`src/rtl/hazard_scoreboard_pkg.sv`:
```
// Shared widths, MD latencies and encodings for the D-stage hazard scoreboard.
package hazard_scoreboard_pkg;

   localparam int TW       = 2;
   localparam int RAW      = 5;
   localparam int MULT_CYC = 5;
   localparam int DIV_CYC  = 10;

   localparam logic [TW-1:0] TUSE_NONE = '1;

   localparam int FWD_RF = 0;

   function automatic int md_cnt_width(input int mult_cyc, input int div_cyc);
      return $clog2(((mult_cyc > div_cyc) ? mult_cyc : div_cyc) + 1);
   endfunction

endpackage

```
`src/rtl/hazard_scoreboard_if.sv`:
```
// D-stage request (operands, producer, MD class) and hazard response bundle.
interface hazard_scoreboard_if #(
   parameter int TW   = 2,
   parameter int RAW  = 5,
   parameter int SELW = 2
);
   logic           clr;
   logic [RAW-1:0] d_rs;
   logic [RAW-1:0] d_rt;
   logic [TW-1:0]  d_tuse_rs;
   logic [TW-1:0]  d_tuse_rt;
   logic [RAW-1:0] d_dst;
   logic           d_wen;
   logic [TW-1:0]  d_tnew;
   logic           d_md_start;
   logic           d_md_div;
   logic           d_md_use;
   logic           stall;
   logic [SELW-1:0] fwd_sel_rs;
   logic [SELW-1:0] fwd_sel_rt;
   logic           md_busy;

   modport master (
      output clr, d_rs, d_rt, d_tuse_rs, d_tuse_rt, d_dst, d_wen, d_tnew,
             d_md_start, d_md_div, d_md_use,
      input  stall, fwd_sel_rs, fwd_sel_rt, md_busy
   );

   modport slave (
      input  clr, d_rs, d_rt, d_tuse_rs, d_tuse_rt, d_dst, d_wen, d_tnew,
             d_md_start, d_md_div, d_md_use,
      output stall, fwd_sel_rs, fwd_sel_rt, md_busy
   );
endinterface

```
`src/rtl/hazard_scoreboard_md_busy_counter.sv`:
```
// Multiply/divide busy countdown: loads on an accepted MD start, busy while nonzero.
// Busy rises the edge after the load; async reset clears it immediately.
module md_busy_counter
   import hazard_scoreboard_pkg::*;
#(
   parameter int MULT_CYC = hazard_scoreboard_pkg::MULT_CYC,
   parameter int DIV_CYC  = hazard_scoreboard_pkg::DIV_CYC
) (
   input  logic clk,
   input  logic reset_n,
   input  logic load_i,
   input  logic div_i,
   output logic busy_o
);
   localparam int CW = md_cnt_width(MULT_CYC, DIV_CYC);

   logic [CW-1:0] cnt_q, cnt_d;

   always_comb begin
      cnt_d = cnt_q;
      if (load_i) begin
         cnt_d = div_i ? CW'(DIV_CYC) : CW'(MULT_CYC);
      end else if (cnt_q != '0) begin
         cnt_d = cnt_q - 1'b1;
      end
   end

   always_ff @(posedge clk or negedge reset_n) begin
      if (!reset_n) begin
         cnt_q <= '0;
      end else begin
         cnt_q <= cnt_d;
      end
   end

   assign busy_o = (cnt_q != '0);
endmodule

```
`src/rtl/hazard_scoreboard.sv`:
```
// Stall/forward controller for D: NSTAGE-deep producer shift chain plus MD busy counter.
// Outputs are combinational from state and D inputs; a stall turns entry 0 into a bubble.
module hazard_scoreboard
   import hazard_scoreboard_pkg::*;
#(
   parameter int NSTAGE   = 3,
   parameter int TW       = hazard_scoreboard_pkg::TW,
   parameter int RAW      = hazard_scoreboard_pkg::RAW,
   parameter int MULT_CYC = hazard_scoreboard_pkg::MULT_CYC,
   parameter int DIV_CYC  = hazard_scoreboard_pkg::DIV_CYC
) (
   input  logic          clk,
   input  logic          reset_n,
   hazard_scoreboard_if.slave sb
);
   localparam int SELW = $clog2(NSTAGE + 1);
   localparam logic [TW-1:0] TUSE_OFF = '1;

   logic [NSTAGE-1:0]          vld_q, vld_d;
   logic [NSTAGE-1:0][RAW-1:0] dst_q, dst_d;
   logic [NSTAGE-1:0][TW-1:0]  tnew_q, tnew_d;
   logic [NSTAGE-1:0]          hit_rs, hit_rt;

   logic            stall;
   logic            md_busy;
   logic            fnd_rs, fnd_rt;
   logic [TW-1:0]   tn_rs, tn_rt;
   logic [SELW-1:0] idx_rs, idx_rt;
   logic            stall_rs, stall_rt;

   // Entry 0 receives the D instruction; older entries age by one stage with saturating tnew.
   for (genvar g = 0; g < NSTAGE; g++) begin : g_chain
      if (g == 0) begin : g_head
         assign vld_d[g]  = !sb.clr && sb.d_wen && (sb.d_dst != '0) && !stall;
         assign dst_d[g]  = sb.d_dst;
         assign tnew_d[g] = sb.d_tnew;
      end else begin : g_body
         assign vld_d[g]  = !sb.clr && vld_q[g-1];
         assign dst_d[g]  = dst_q[g-1];
         assign tnew_d[g] = (tnew_q[g-1] == '0) ? '0 : tnew_q[g-1] - 1'b1;
      end
      assign hit_rs[g] = vld_q[g] && (dst_q[g] == sb.d_rs) && (sb.d_rs != '0);
      assign hit_rt[g] = vld_q[g] && (dst_q[g] == sb.d_rt) && (sb.d_rt != '0);
   end

   always_ff @(posedge clk or negedge reset_n) begin
      if (!reset_n) begin
         vld_q  <= '0;
         dst_q  <= '0;
         tnew_q <= '0;
      end else begin
         vld_q  <= vld_d;
         dst_q  <= dst_d;
         tnew_q <= tnew_d;
      end
   end

   // Scan oldest to youngest so the youngest matching producer overrides older ones.
   always_comb begin
      fnd_rs = 1'b0;
      fnd_rt = 1'b0;
      tn_rs  = '0;
      tn_rt  = '0;
      idx_rs = SELW'(FWD_RF);
      idx_rt = SELW'(FWD_RF);
      for (int i = NSTAGE - 1; i >= 0; i--) begin
         if (hit_rs[i]) begin
            fnd_rs = 1'b1;
            tn_rs  = tnew_q[i];
            idx_rs = SELW'(i + 1);
         end
         if (hit_rt[i]) begin
            fnd_rt = 1'b1;
            tn_rt  = tnew_q[i];
            idx_rt = SELW'(i + 1);
         end
      end
   end

   assign stall_rs = fnd_rs && (sb.d_tuse_rs != TUSE_OFF) && (tn_rs > sb.d_tuse_rs);
   assign stall_rt = fnd_rt && (sb.d_tuse_rt != TUSE_OFF) && (tn_rt > sb.d_tuse_rt);
   assign stall    = stall_rs || stall_rt || (sb.d_md_use && md_busy);

   assign sb.stall      = stall;
   assign sb.md_busy    = md_busy;
   assign sb.fwd_sel_rs = (fnd_rs && tn_rs == '0) ? idx_rs : SELW'(FWD_RF);
   assign sb.fwd_sel_rt = (fnd_rt && tn_rt == '0) ? idx_rt : SELW'(FWD_RF);

   md_busy_counter #(
      .MULT_CYC (MULT_CYC),
      .DIV_CYC  (DIV_CYC)
   ) u_md_cnt (
      .clk     (clk),
      .reset_n (reset_n),
      .load_i  (sb.d_md_start && !stall),
      .div_i   (sb.d_md_div),
      .busy_o  (md_busy)
   );
endmodule

```
`src/flat_wrapper.sv`:
```
// flat-port wrapper written by rule: the top's interface ports become plain ports
module hazard_scoreboard_flat import hazard_scoreboard_pkg::*;
#(
   parameter int NSTAGE   = 3,
   parameter int TW       = hazard_scoreboard_pkg::TW,
   parameter int RAW      = hazard_scoreboard_pkg::RAW,
   parameter int MULT_CYC = hazard_scoreboard_pkg::MULT_CYC,
   parameter int DIV_CYC  = hazard_scoreboard_pkg::DIV_CYC
)
  (clk, reset_n, sb_clr, sb_d_rs, sb_d_rt, sb_d_tuse_rs, sb_d_tuse_rt, sb_d_dst, sb_d_wen, sb_d_tnew, sb_d_md_start, sb_d_md_div, sb_d_md_use, sb_stall, sb_fwd_sel_rs, sb_fwd_sel_rt, sb_md_busy);
  hazard_scoreboard_if #(.TW(TW), .RAW(RAW)) sb_i ();
  input  logic clk;
  input  logic reset_n;
  input wire logic [$bits(sb_i.clr)-1:0] sb_clr;
  input wire logic [$bits(sb_i.d_rs)-1:0] sb_d_rs;
  input wire logic [$bits(sb_i.d_rt)-1:0] sb_d_rt;
  input wire logic [$bits(sb_i.d_tuse_rs)-1:0] sb_d_tuse_rs;
  input wire logic [$bits(sb_i.d_tuse_rt)-1:0] sb_d_tuse_rt;
  input wire logic [$bits(sb_i.d_dst)-1:0] sb_d_dst;
  input wire logic [$bits(sb_i.d_wen)-1:0] sb_d_wen;
  input wire logic [$bits(sb_i.d_tnew)-1:0] sb_d_tnew;
  input wire logic [$bits(sb_i.d_md_start)-1:0] sb_d_md_start;
  input wire logic [$bits(sb_i.d_md_div)-1:0] sb_d_md_div;
  input wire logic [$bits(sb_i.d_md_use)-1:0] sb_d_md_use;
  output wire logic [$bits(sb_i.stall)-1:0] sb_stall;
  output wire logic [$bits(sb_i.fwd_sel_rs)-1:0] sb_fwd_sel_rs;
  output wire logic [$bits(sb_i.fwd_sel_rt)-1:0] sb_fwd_sel_rt;
  output wire logic [$bits(sb_i.md_busy)-1:0] sb_md_busy;
  assign sb_i.clr = sb_clr;
  assign sb_i.d_rs = sb_d_rs;
  assign sb_i.d_rt = sb_d_rt;
  assign sb_i.d_tuse_rs = sb_d_tuse_rs;
  assign sb_i.d_tuse_rt = sb_d_tuse_rt;
  assign sb_i.d_dst = sb_d_dst;
  assign sb_i.d_wen = sb_d_wen;
  assign sb_i.d_tnew = sb_d_tnew;
  assign sb_i.d_md_start = sb_d_md_start;
  assign sb_i.d_md_div = sb_d_md_div;
  assign sb_i.d_md_use = sb_d_md_use;
  assign sb_stall = sb_i.stall;
  assign sb_fwd_sel_rs = sb_i.fwd_sel_rs;
  assign sb_fwd_sel_rt = sb_i.fwd_sel_rt;
  assign sb_md_busy = sb_i.md_busy;
  hazard_scoreboard #(.NSTAGE(NSTAGE), .TW(TW), .RAW(RAW), .MULT_CYC(MULT_CYC), .DIV_CYC(DIV_CYC)) u_core (.clk(clk), .reset_n(reset_n), .sb(sb_i));
endmodule
```
`config.mk`:
```
export PLATFORM = asap7
export DESIGN_NAME = hazard_scoreboard_flat
export DESIGN_NICKNAME = d
export VERILOG_FILES = /design/src/rtl/hazard_scoreboard_pkg.sv /design/src/rtl/hazard_scoreboard_if.sv /design/src/rtl/hazard_scoreboard_md_busy_counter.sv /design/src/rtl/hazard_scoreboard.sv /design/src/flat_wrapper.sv
export SDC_FILE = /design/constraint.sdc
export NUM_CORES = 1
export LEC_CHECK = 0
export ABC_CLOCK_PERIOD_IN_PS = 950
export BUFFER_PORTS_ARGS = -buffer_cell BUFx2_ASAP7_75t_R
export CELL_PAD_IN_SITES_DETAIL_PLACEMENT = 1
export CELL_PAD_IN_SITES_GLOBAL_PLACEMENT = 2
export CORE_MARGIN = 1
export CORE_UTILIZATION = 38
export CORNER = WC
export CTS_CLUSTER_SIZE = 20
export DETAILED_ROUTE_END_ITERATION = 7
export GPL_TIMING_DRIVEN = 0
export PLACE_DENSITY_LB_ADDON = 0.2
export SLEW_MARGIN = 20
export SYNTH_ARGS = -nofsm -noshare
export SYNTH_HDL_FRONTEND = slang
export SYNTH_SLANG_ARGS = --single-unit
```
`constraint.sdc`:
```
# times in ps, capacitances in fF
create_clock -name clk -period 950 [get_ports clk]
set_input_delay 285 -clock clk [delete_from_list [all_inputs] [get_ports clk]]
set_output_delay 285 -clock clk [all_outputs]
set_load 0.5 [all_outputs]
```
== Word level (Yosys, flattened, before mapping) ==
Index checks and enable logic that the tools add are counted.
Operators by class
  equality and inequality tests: 8
  reductions and logical operators: 38
  add/sub/neg operators: 3
  magnitude comparators: 2
  muxes and demuxes: 25
Operators by type and width (count)
  $mux W2: 16
  $eq A5 B5 Y1: 6
  $logic_and A1 B1 Y1: 25
  $reduce_bool A5 Y1: 3
  $mux W4: 3
  $logic_not A2 Y1: 4
  $mux W1: 6
  $gt A2 B2 Y1: 2
  $ne A2 B2 Y1 const B: 2
  $reduce_bool A4 Y1: 1
  $sub A2 B1 Y2 const B: 2
  $sub A4 B1 Y4 const B: 1
  $logic_not A1 Y1: 2
  $logic_or A1 B1 Y1: 2
  $reduce_bool A2 Y1: 1
Storage, ports and cells
  register bits after elaboration: 28
  output and inout port bits: 6
  word-level logic and storage cells: 84

== Logic depth before layout (Yosys ltp) ==
Gate-level depths: netlist of the first run.
  depth in word-level cells: 13
  depth in mapped cells: 8
  mapped depth without buffers: 8

== By module ==
A second synthesis of the first run with hierarchy kept.
Unflattened totals
  cell total of the unflattened synthesis: 161
  area, all modules: 24.742 um2
By module, submodules not included
  hazard_scoreboard: times used 1, area each 21.287 um2, cells each 137
  md_busy_counter: times used 1, area each 3.455 um2, cells each 24

== Least setup slack after synthesis of the first run ==
Ideal clock, no wire load.
  path type: input port to output port
  start point: input port sb_d_rt[4]
  end point: output port sb_fwd_sel_rt[1]
  stages on the path: 8
  slack: 40.8 ps
  required time: 665.0 ps
  arrival: 624.2 ps
  path buffers: 1
  cells stage by stage: XOR2x2 > AND4x1 > AND4x2 > AO211x2 > NAND2x1 > AND2x2 > OA211x2 > BUFx2
Between the ends
  cells in the longest elaborated chain, start to end: 9
RTL lines
  start, declared: line flat_wrapper.sv:16  | input wire logic [$bits(sb_i.d_rt)-1:0] sb_d_rt;
  $eq A5 B5 Y1: line hazard_scoreboard.sv:43  | assign hit_rt[g] = vld_q[g] && (dst_q[g] == sb.d_rt) && (sb.d_rt != '0);
  $logic_and A1 B1 Y1 (2 in a row): line hazard_scoreboard.sv:43
  $mux W2 (3 in a row): line hazard_scoreboard.sv:72  | if (hit_rt[i]) begin
  $logic_not A2 Y1: line hazard_scoreboard.sv:87  | assign sb.fwd_sel_rt = (fnd_rt && tn_rt == '0) ? idx_rt : SELW'(FWD_RF);
  $logic_and A1 B1 Y1: line hazard_scoreboard.sv:87
  $mux W2 (*): line hazard_scoreboard.sv:87
  end, declared: line flat_wrapper.sv:27  | output wire logic [$bits(sb_i.fwd_sel_rt)-1:0] sb_fwd_sel_rt;
Every way passes the cells marked *; elsewhere a longest branch is shown, timed or not.

== Worst setup path after layout of the first run ==
  start point: input port sb_d_rs[4]
  end point: output port sb_stall
Between the ends
  cells in the longest elaborated chain, start to end: 10
RTL lines
  start, declared: line flat_wrapper.sv:15  | input wire logic [$bits(sb_i.d_rs)-1:0] sb_d_rs;
  $eq A5 B5 Y1: line hazard_scoreboard.sv:42  | assign hit_rs[g] = vld_q[g] && (dst_q[g] == sb.d_rs) && (sb.d_rs != '0);
  $logic_and A1 B1 Y1 (2 in a row): line hazard_scoreboard.sv:42
  $mux W2 / $mux W1 (equally long branches) (3 in a row): line hazard_scoreboard.sv:67  | if (hit_rs[i]) begin
  $gt A2 B2 Y1 / $logic_and A1 B1 Y1 (equally long branches): line hazard_scoreboard.sv:80  | assign stall_rs = fnd_rs && (sb.d_tuse_rs != TUSE_OFF) && (tn_rs > sb.d_tuse_rs);
  $logic_and A1 B1 Y1 (*): line hazard_scoreboard.sv:80
  $logic_or A1 B1 Y1 (*) (2 in a row): line hazard_scoreboard.sv:82  | assign stall = stall_rs || stall_rt || (sb.d_md_use && md_busy);
  end, declared: line flat_wrapper.sv:25  | output wire logic [$bits(sb_i.stall)-1:0] sb_stall;
Marks and branches as above.

==> results of run 1 <==
[sequential cells by signal (all words and copies together) (netlist names)]
signal	cells
u_core.vld_q	3
u_core.dst_q	5
u_core.u_md_cnt.cnt_q	4
u_core.dst_d	10
u_core.tnew_q	6
[synthesized netlist by cell type]
cell type / n
DFFASRHQNx1: 28
XOR2x2: 27
INVx1: 23
AND3x1: 11
NAND2x1: 10
NOR2x1: 7
AND2x2: 6
AND4x2: 5
AO21x1: 5
AND4x1: 4
NAND3x1: 4
AOI21x1: 3
OA211x2: 3
OR2x2: 3
OR5x1: 3
AND5x1: 2
AO211x2: 2
AO21x2: 2
OA21x2: 2
OR3x1: 2
OR4x1: 2
XNOR2x1: 2
XNOR2x2: 2
AND2x4: 1
AND3x2: 1
AND5x2: 1
AO32x2: 1
BUFx2: 1
OAI21x1: 1
TIEHIx1: 1
[repair_timing]
action                                  CTS  global route
gates resized for setup                  29            10
setup buffers                             8             3
pin swaps                                25            13
endpoints found under the setup margin    2             4
hold endpoints to repair                  0             0
cloned                                    0             0
[worst paths after layout]
path,start,to,slack [ps]
setup / recovery,sb_d_rs[4],sb_stall,6
hold / removal,u_core.vld_q[0],u_core.vld_q[1],78
setup reg to reg,u_core.dst_d[8],u_core.u_md_cnt.cnt_q[2],318
hold reg to reg,u_core.vld_q[0],u_core.vld_q[1],78
max in group asynchronous,reset_n,u_core.tnew_q[2],673
min in group asynchronous,reset_n,u_core.dst_d[6],225
[critical path, stage by stage]
cell and delay (ps):
BUFx12f 21, OR5x1 81, BUFx3 40, AND3x1 35, NAND2x1 24, OA211x2 45, OR3x1 27, AND4x2 57
NAND2x1 15, BUFx3 27
[power groups by stage]
stage               sequential [mW]  combinational, mW  clock, mW
detailed placement           0.0296             0.0213          0
finish                       0.0289             0.0236     0.0133
CTS                          0.0289             0.0230     0.0135
global placement             0.0294             0.0211          0
floorplan                    0.0291             0.0168          0
global route                 0.0293             0.0246     0.0142
[kinds of logic after synthesis]
logic type                share of synthesized area (%)
AOI/OAI and AO/OA                                 8.908
xor gates and xnor gates                          19.71
buffers and inverters                             4.253
DFF                                               41.84
other                                            0.1724
and+or+nand+nor                                   25.11
[layer usage]
metal | routed length, um | track usage (%) | part of all wire (%)
M2 | 186 | 12.82 | 37
M3 | 266 | 14.49 | 53
M4 | 27 | 1.974 | 5.3
M5 | 24 | 2.099 | 4.8
M6 | 0 | 0 | 0
M7 | 0 | 0 | 0
[placed cells by master (no fill, tap or decap), types with 3 or more instances in the layout]
master and instances:
OR2x2 3, BUFx2 33, AND3x1 10, AND4x1 3
NOR2x1 7, AOI21x1 3, OR5x1 3, AND2x2 6
NAND3x1 3, AND4x2 6, XOR2x2 27, DFFASRHQNx1 28
BUFx3 5, NAND2x1 9, OA211x2 3, BUFx12f 5
INVx1 23, TIEHIx1 28, AO21x1 5
[metrics by stage]
stage | std cells | util, %
floorplan | 192 | -
global placement | 283 | 48.32
detailed placement | 283 | 48.32
CTS | 294 | 51.79
global route | 297 | 53.01
finish | 297 | 53.01
[layout make-up]
type	instances	area (um2)
Clock buffer	4	0.3937
Tap cell	58	1.691
Inverter	23	1.006
Tie cell	28	1.225
Multi-Input combinational cell	112	14.23
Fill cell	427	29.80
Timing Repair Buffer	44	4.461
Sequential cell	28	10.61
==> results.toml, run 1 <==
[clock_tree]
cts_tree = "built"
clock_path_buffers = 2
holdBufCountCts = 0
cts_sinks = 28
cts_root_buf = "BUFx2"
clkLatencyLatePin_ps = 80
path_clk_slew_ps = 67
htree_levels = 1
cts_buffers = 3

[routing]
drc = 0
drt_iter0_drc = 26
drt.antenna.violating_nets = 0
dr.pass1.iters = 2
wl_um = 505
post_drt_wl_per_cell_um = 1.700
avgViaCountPerCell = 5.886
vias = 1748

[min_path]
hold_class = "reg -> reg"
min_path_cells = 1

[power]
power_density_nw_per_um2 = 1958
pwr-share-clk_pct = 20.2
p_int_mw = 0.04506
p_leak_nw = 336.1
power.switching_mw = 0.02045
power_frac_seq_pct = 43.9
finalPower_mw = 0.06584
ir_drop_mv = 0.5602
swShare_pct = 31.05
combPwrFrac_pct = 35.9

[die]
core_area_um2 = 63.42
num_rows = 29
initial_core_util_pct = 40.00
die-area_um2 = 103.4
pin_count = 34
die_w_um = 10.17
die_h_um = 10.17

[worst_setup_path]
path_class = "in -> out"
crit_arrival_ps = 659
crit_fanout = 4
critPathLaunchType = "input port"
cp.required_ps = 665
rr_worst_depth = 11
cp-end-kind = "output pin"

[cells_and_area]
diodes = 0
drive_gt1_share_pct = 45.61
nets = 268
stdcell_area_um2 = 33.62
area_growth_pct = 32.53

[logic_synthesis]
yosys.area.top_type_share_pct = 41.84
yosysTopAreaCell = "DFFASRHQNx1"
ys_types = 30
netlist_instances = 165
syn_area_um2 = 25.37
seq_area_frac_synth_pct = 41.84
synth_seq_cells = 28
syn_avg_cell_area_um2 = 0.1538
ys_top_cells_by_area = "DFFASRHQNx1 (42%), XOR2x2 (17%), INVx1 (4.0%), AND3x1 (3.8%), NAND2x1 (3.4%)"
yosysWarnings = 1

[place]
pre_cts_ws_ps = -49.33
io_buffers = 33
dp_hpwl_um = 404.3
place_congestion = 0.5336
dpl_cell_area_um2 = 30.65

[grt]
grt_pass1_vias = 1848
grt_first_pass_wirelength_um = 843
grt.total_usage_pct = 6.493
grt_max_degree = 29
gr-total-overflow = 0

[status]
status = "finished, final reports clean"

[sta]
period_share_pct = 99.33
rsz0062_at_grt = "true"
worst_pin_slew_ps = 186.8
fin_hold_ws_ps = 78.49
finalSetupTns_ps = 0
hold_viol = 0
max_freq_mhz = 1060
finalSetupViolations = 0
skew_ps = 12.04
slew_headroom_pct = 41.63
min_period_ps = 943.7
fin_ws_ps = 6.318
timing.final.max_slew_violations = 0

[flow_run]
cap_violations = 0
No activity file was read; power rests on OpenSTA's default activity.
==> run 2, diff against run 1 <==
--- a/config.mk
+++ b/config.mk
@@ -10,8 +10,9 @@
 export CELL_PAD_IN_SITES_DETAIL_PLACEMENT = 1
 export CELL_PAD_IN_SITES_GLOBAL_PLACEMENT = 2
 export CORE_MARGIN = 1
-export CORE_UTILIZATION = 38
+export CORE_UTILIZATION = 39
 export CORNER = WC
+export CTS_BUF_LIST = BUFx8_ASAP7_75t_R
 export CTS_CLUSTER_SIZE = 20
 export DETAILED_ROUTE_END_ITERATION = 7
 export GPL_TIMING_DRIVEN = 0
==> run 2 against run 1 <==
  * The flow now finishes with violations (negative setup slack)
  * Clock skew fell by 8.7 ps
  * Worst setup slack worse by 8.3 ps
  * Largest cell class unchanged
  * Hold slack improved by 0.79 ps
  * Flip-flop and latch count is the same
  * Count of clock-buffer cells in the layout fell by 1
  * Largest power group unchanged
==> results.toml, run 2 (synthesis results as in run 1) <==
[worst_setup_path]
rr_startpoint = "u_core.dst_d[9]"
critPathLaunchType = "input port"
crit_arrival_ps = 667
rr_worst_depth = 10
crit_end = "sb_stall"
path_class = "in -> out"
ff2ff_setup_slack_ps = 349
cp-end-kind = "output pin"
startpoint = "sb_d_rs[4]"
r2r_end = "u_core.u_md_cnt.cnt_q[2]"
cp.required_ps = 665
crit_fanout = 4

[sta]
finalSetupViolations = 1
min_period_ps = 952.0
max_freq_mhz = 1050
worst_pin_slew_ps = 188.4
slew_headroom_pct = 41.13
fin_hold_ws_ps = 79.27
hold_viol = 0
skew_ps = 3.295
fin_ws_ps = -2.004
period_share_pct = 100.2
rsz0062_at_grt = "true"
timing.final.max_slew_violations = 0

[cells_and_area]
layout_common_cells = "BUFx2 (32), DFFASRHQNx1 (28), TIEHIx1 (28)"
area_growth_pct = 31.84
final_common_cell = "BUFx2"
fill_cells = 433
diodes = 0
drive_gt1_share_pct = 45.83
register_area_um2 = 10.61
nets = 269
multi_input_area_um2 = 14.17
largest_register_ff_count = 10

[routing]
routed.top_layer = "M5"
drt.antenna.violating_nets = 0
vias = 1737
drc = 0
avgViaCountPerCell = 5.829
post_drt_wl_per_cell_um = 1.678
drt_iter0_drc = 9
dr.pass1.iters = 2
wl_um = 500
dr_wl_m4_um = 25
wl_m2_um = 186
wl_m3_um = 260

[die]
pin_count = 34
num_rows = 29
core_area_um2 = 62.58
die_h_um = 10.07
die-area_um2 = 101.3
initial_core_util_pct = 40.54
die_w_um = 10.07

[power]
ir_drop_mv = 0.6868
combPwrFrac_pct = 33.3
p_int_mw = 0.04831
pwr-share-clk_pct = 25.1
power.switching_mw = 0.02109
p_leak_nw = 331.0
power_frac_seq_pct = 41.7
swShare_pct = 30.24
power_density_nw_per_um2 = 2085

[clock_tree]
clock_path_buffers = 2
path_clk_slew_ps = 28
clkLatencyLatePin_ps = 67
cts_root_buf = "BUFx8"
cts_tree = "built"
cts_buffers = 3
cts_sinks = 28
htree_levels = 1

[grt]
gr-total-overflow = 0
grt.total_usage_pct = 6.366
grt_pass1_vias = 1798
grt_first_pass_wirelength_um = 817
grt_max_degree = 29

[place]
dp_hpwl_um = 410.7
place_congestion = 0.5296
pre_cts_ws_ps = -47.55
io_buffers = 33

[status]
status = "finished, violations left"
violations = "negative setup slack"

[min_path]
min_path_cells = 1
hold_class = "reg -> reg"

[flow_run]
cap_violations = 0
-- run 2: worst min-delay path by stage --
stage                            to  slack (ps)            start
floorplan           u_core.vld_q[1]          78  u_core.vld_q[0]
global placement    u_core.vld_q[2]          81  u_core.vld_q[1]
detailed placement  u_core.vld_q[2]          81  u_core.vld_q[1]
CTS                 u_core.vld_q[1]          81  u_core.vld_q[0]
global route        u_core.vld_q[1]          81  u_core.vld_q[0]
finish              u_core.vld_q[1]          79  u_core.vld_q[0]
-- run 2: metrics by stage --
step           utilization, %  area, um2  power [mW]  setup TNS (ps)  cells
6_report                53.45      33.45     0.06972          -2.004    298
5_1_grt                 53.45      33.45     0.07247          -14.48    298
4_1_cts                 52.21      32.67     0.06969               0    294
3_5_place_dp            48.97      30.65     0.05100          -75.04    283
3_3_place_gp            48.97      30.65     0.05046          -71.20    283
2_1_floorplan               -      26.55     0.04588               0    192
-- run 2: power by group through the flow --
stage	combinational [mW]	sequential, mW	clock [mW]
after floorplan	0.0168	0.0291	0
after global placement	0.0210	0.0294	0
after detailed placement	0.0214	0.0296	0
after CTS	0.0227	0.0291	0.0179
after global routing	0.0245	0.0294	0.0186
final	0.0232	0.0290	0.0175
-- run 2: final cells by class --
| class | count | share of cell area [%] |
|---|---|---|
| well taps | 58 | 5.057 |
| multi-input cells | 112 | 42.37 |
| clock buffers | 3 | 1.569 |
| flip-flops and latches | 28 | 31.73 |
| tie cells | 28 | 3.662 |
| clock inverters | 1 | 0.2180 |
| inverters | 23 | 3.008 |
| repair buffers | 45 | 12.38 |
-- run 2: what timing repair did --
action	CTS	global route
setup buffers	8	4
endpoints found under the setup margin	2	2
hold buffers	0	0
gates resized for setup	23	7
pin swaps	25	14
-- run 2: worst max-delay path, cell delays in order --
cell and delay (ps):
BUFx3 26, XNOR2x2 55, OR4x1 60, OR2x2 44
OA211x2 62, OR4x1 57, AND4x2 33, NAND2x1 17
BUFx3 27
-- run 2: metal layers --
layer	vias to the layer above	track usage (%)
M7	-	0
M2	983	12.46
M1	671	-
M3	60	14.10
M4	23	1.784
M5	0	2.451
M6	0	0
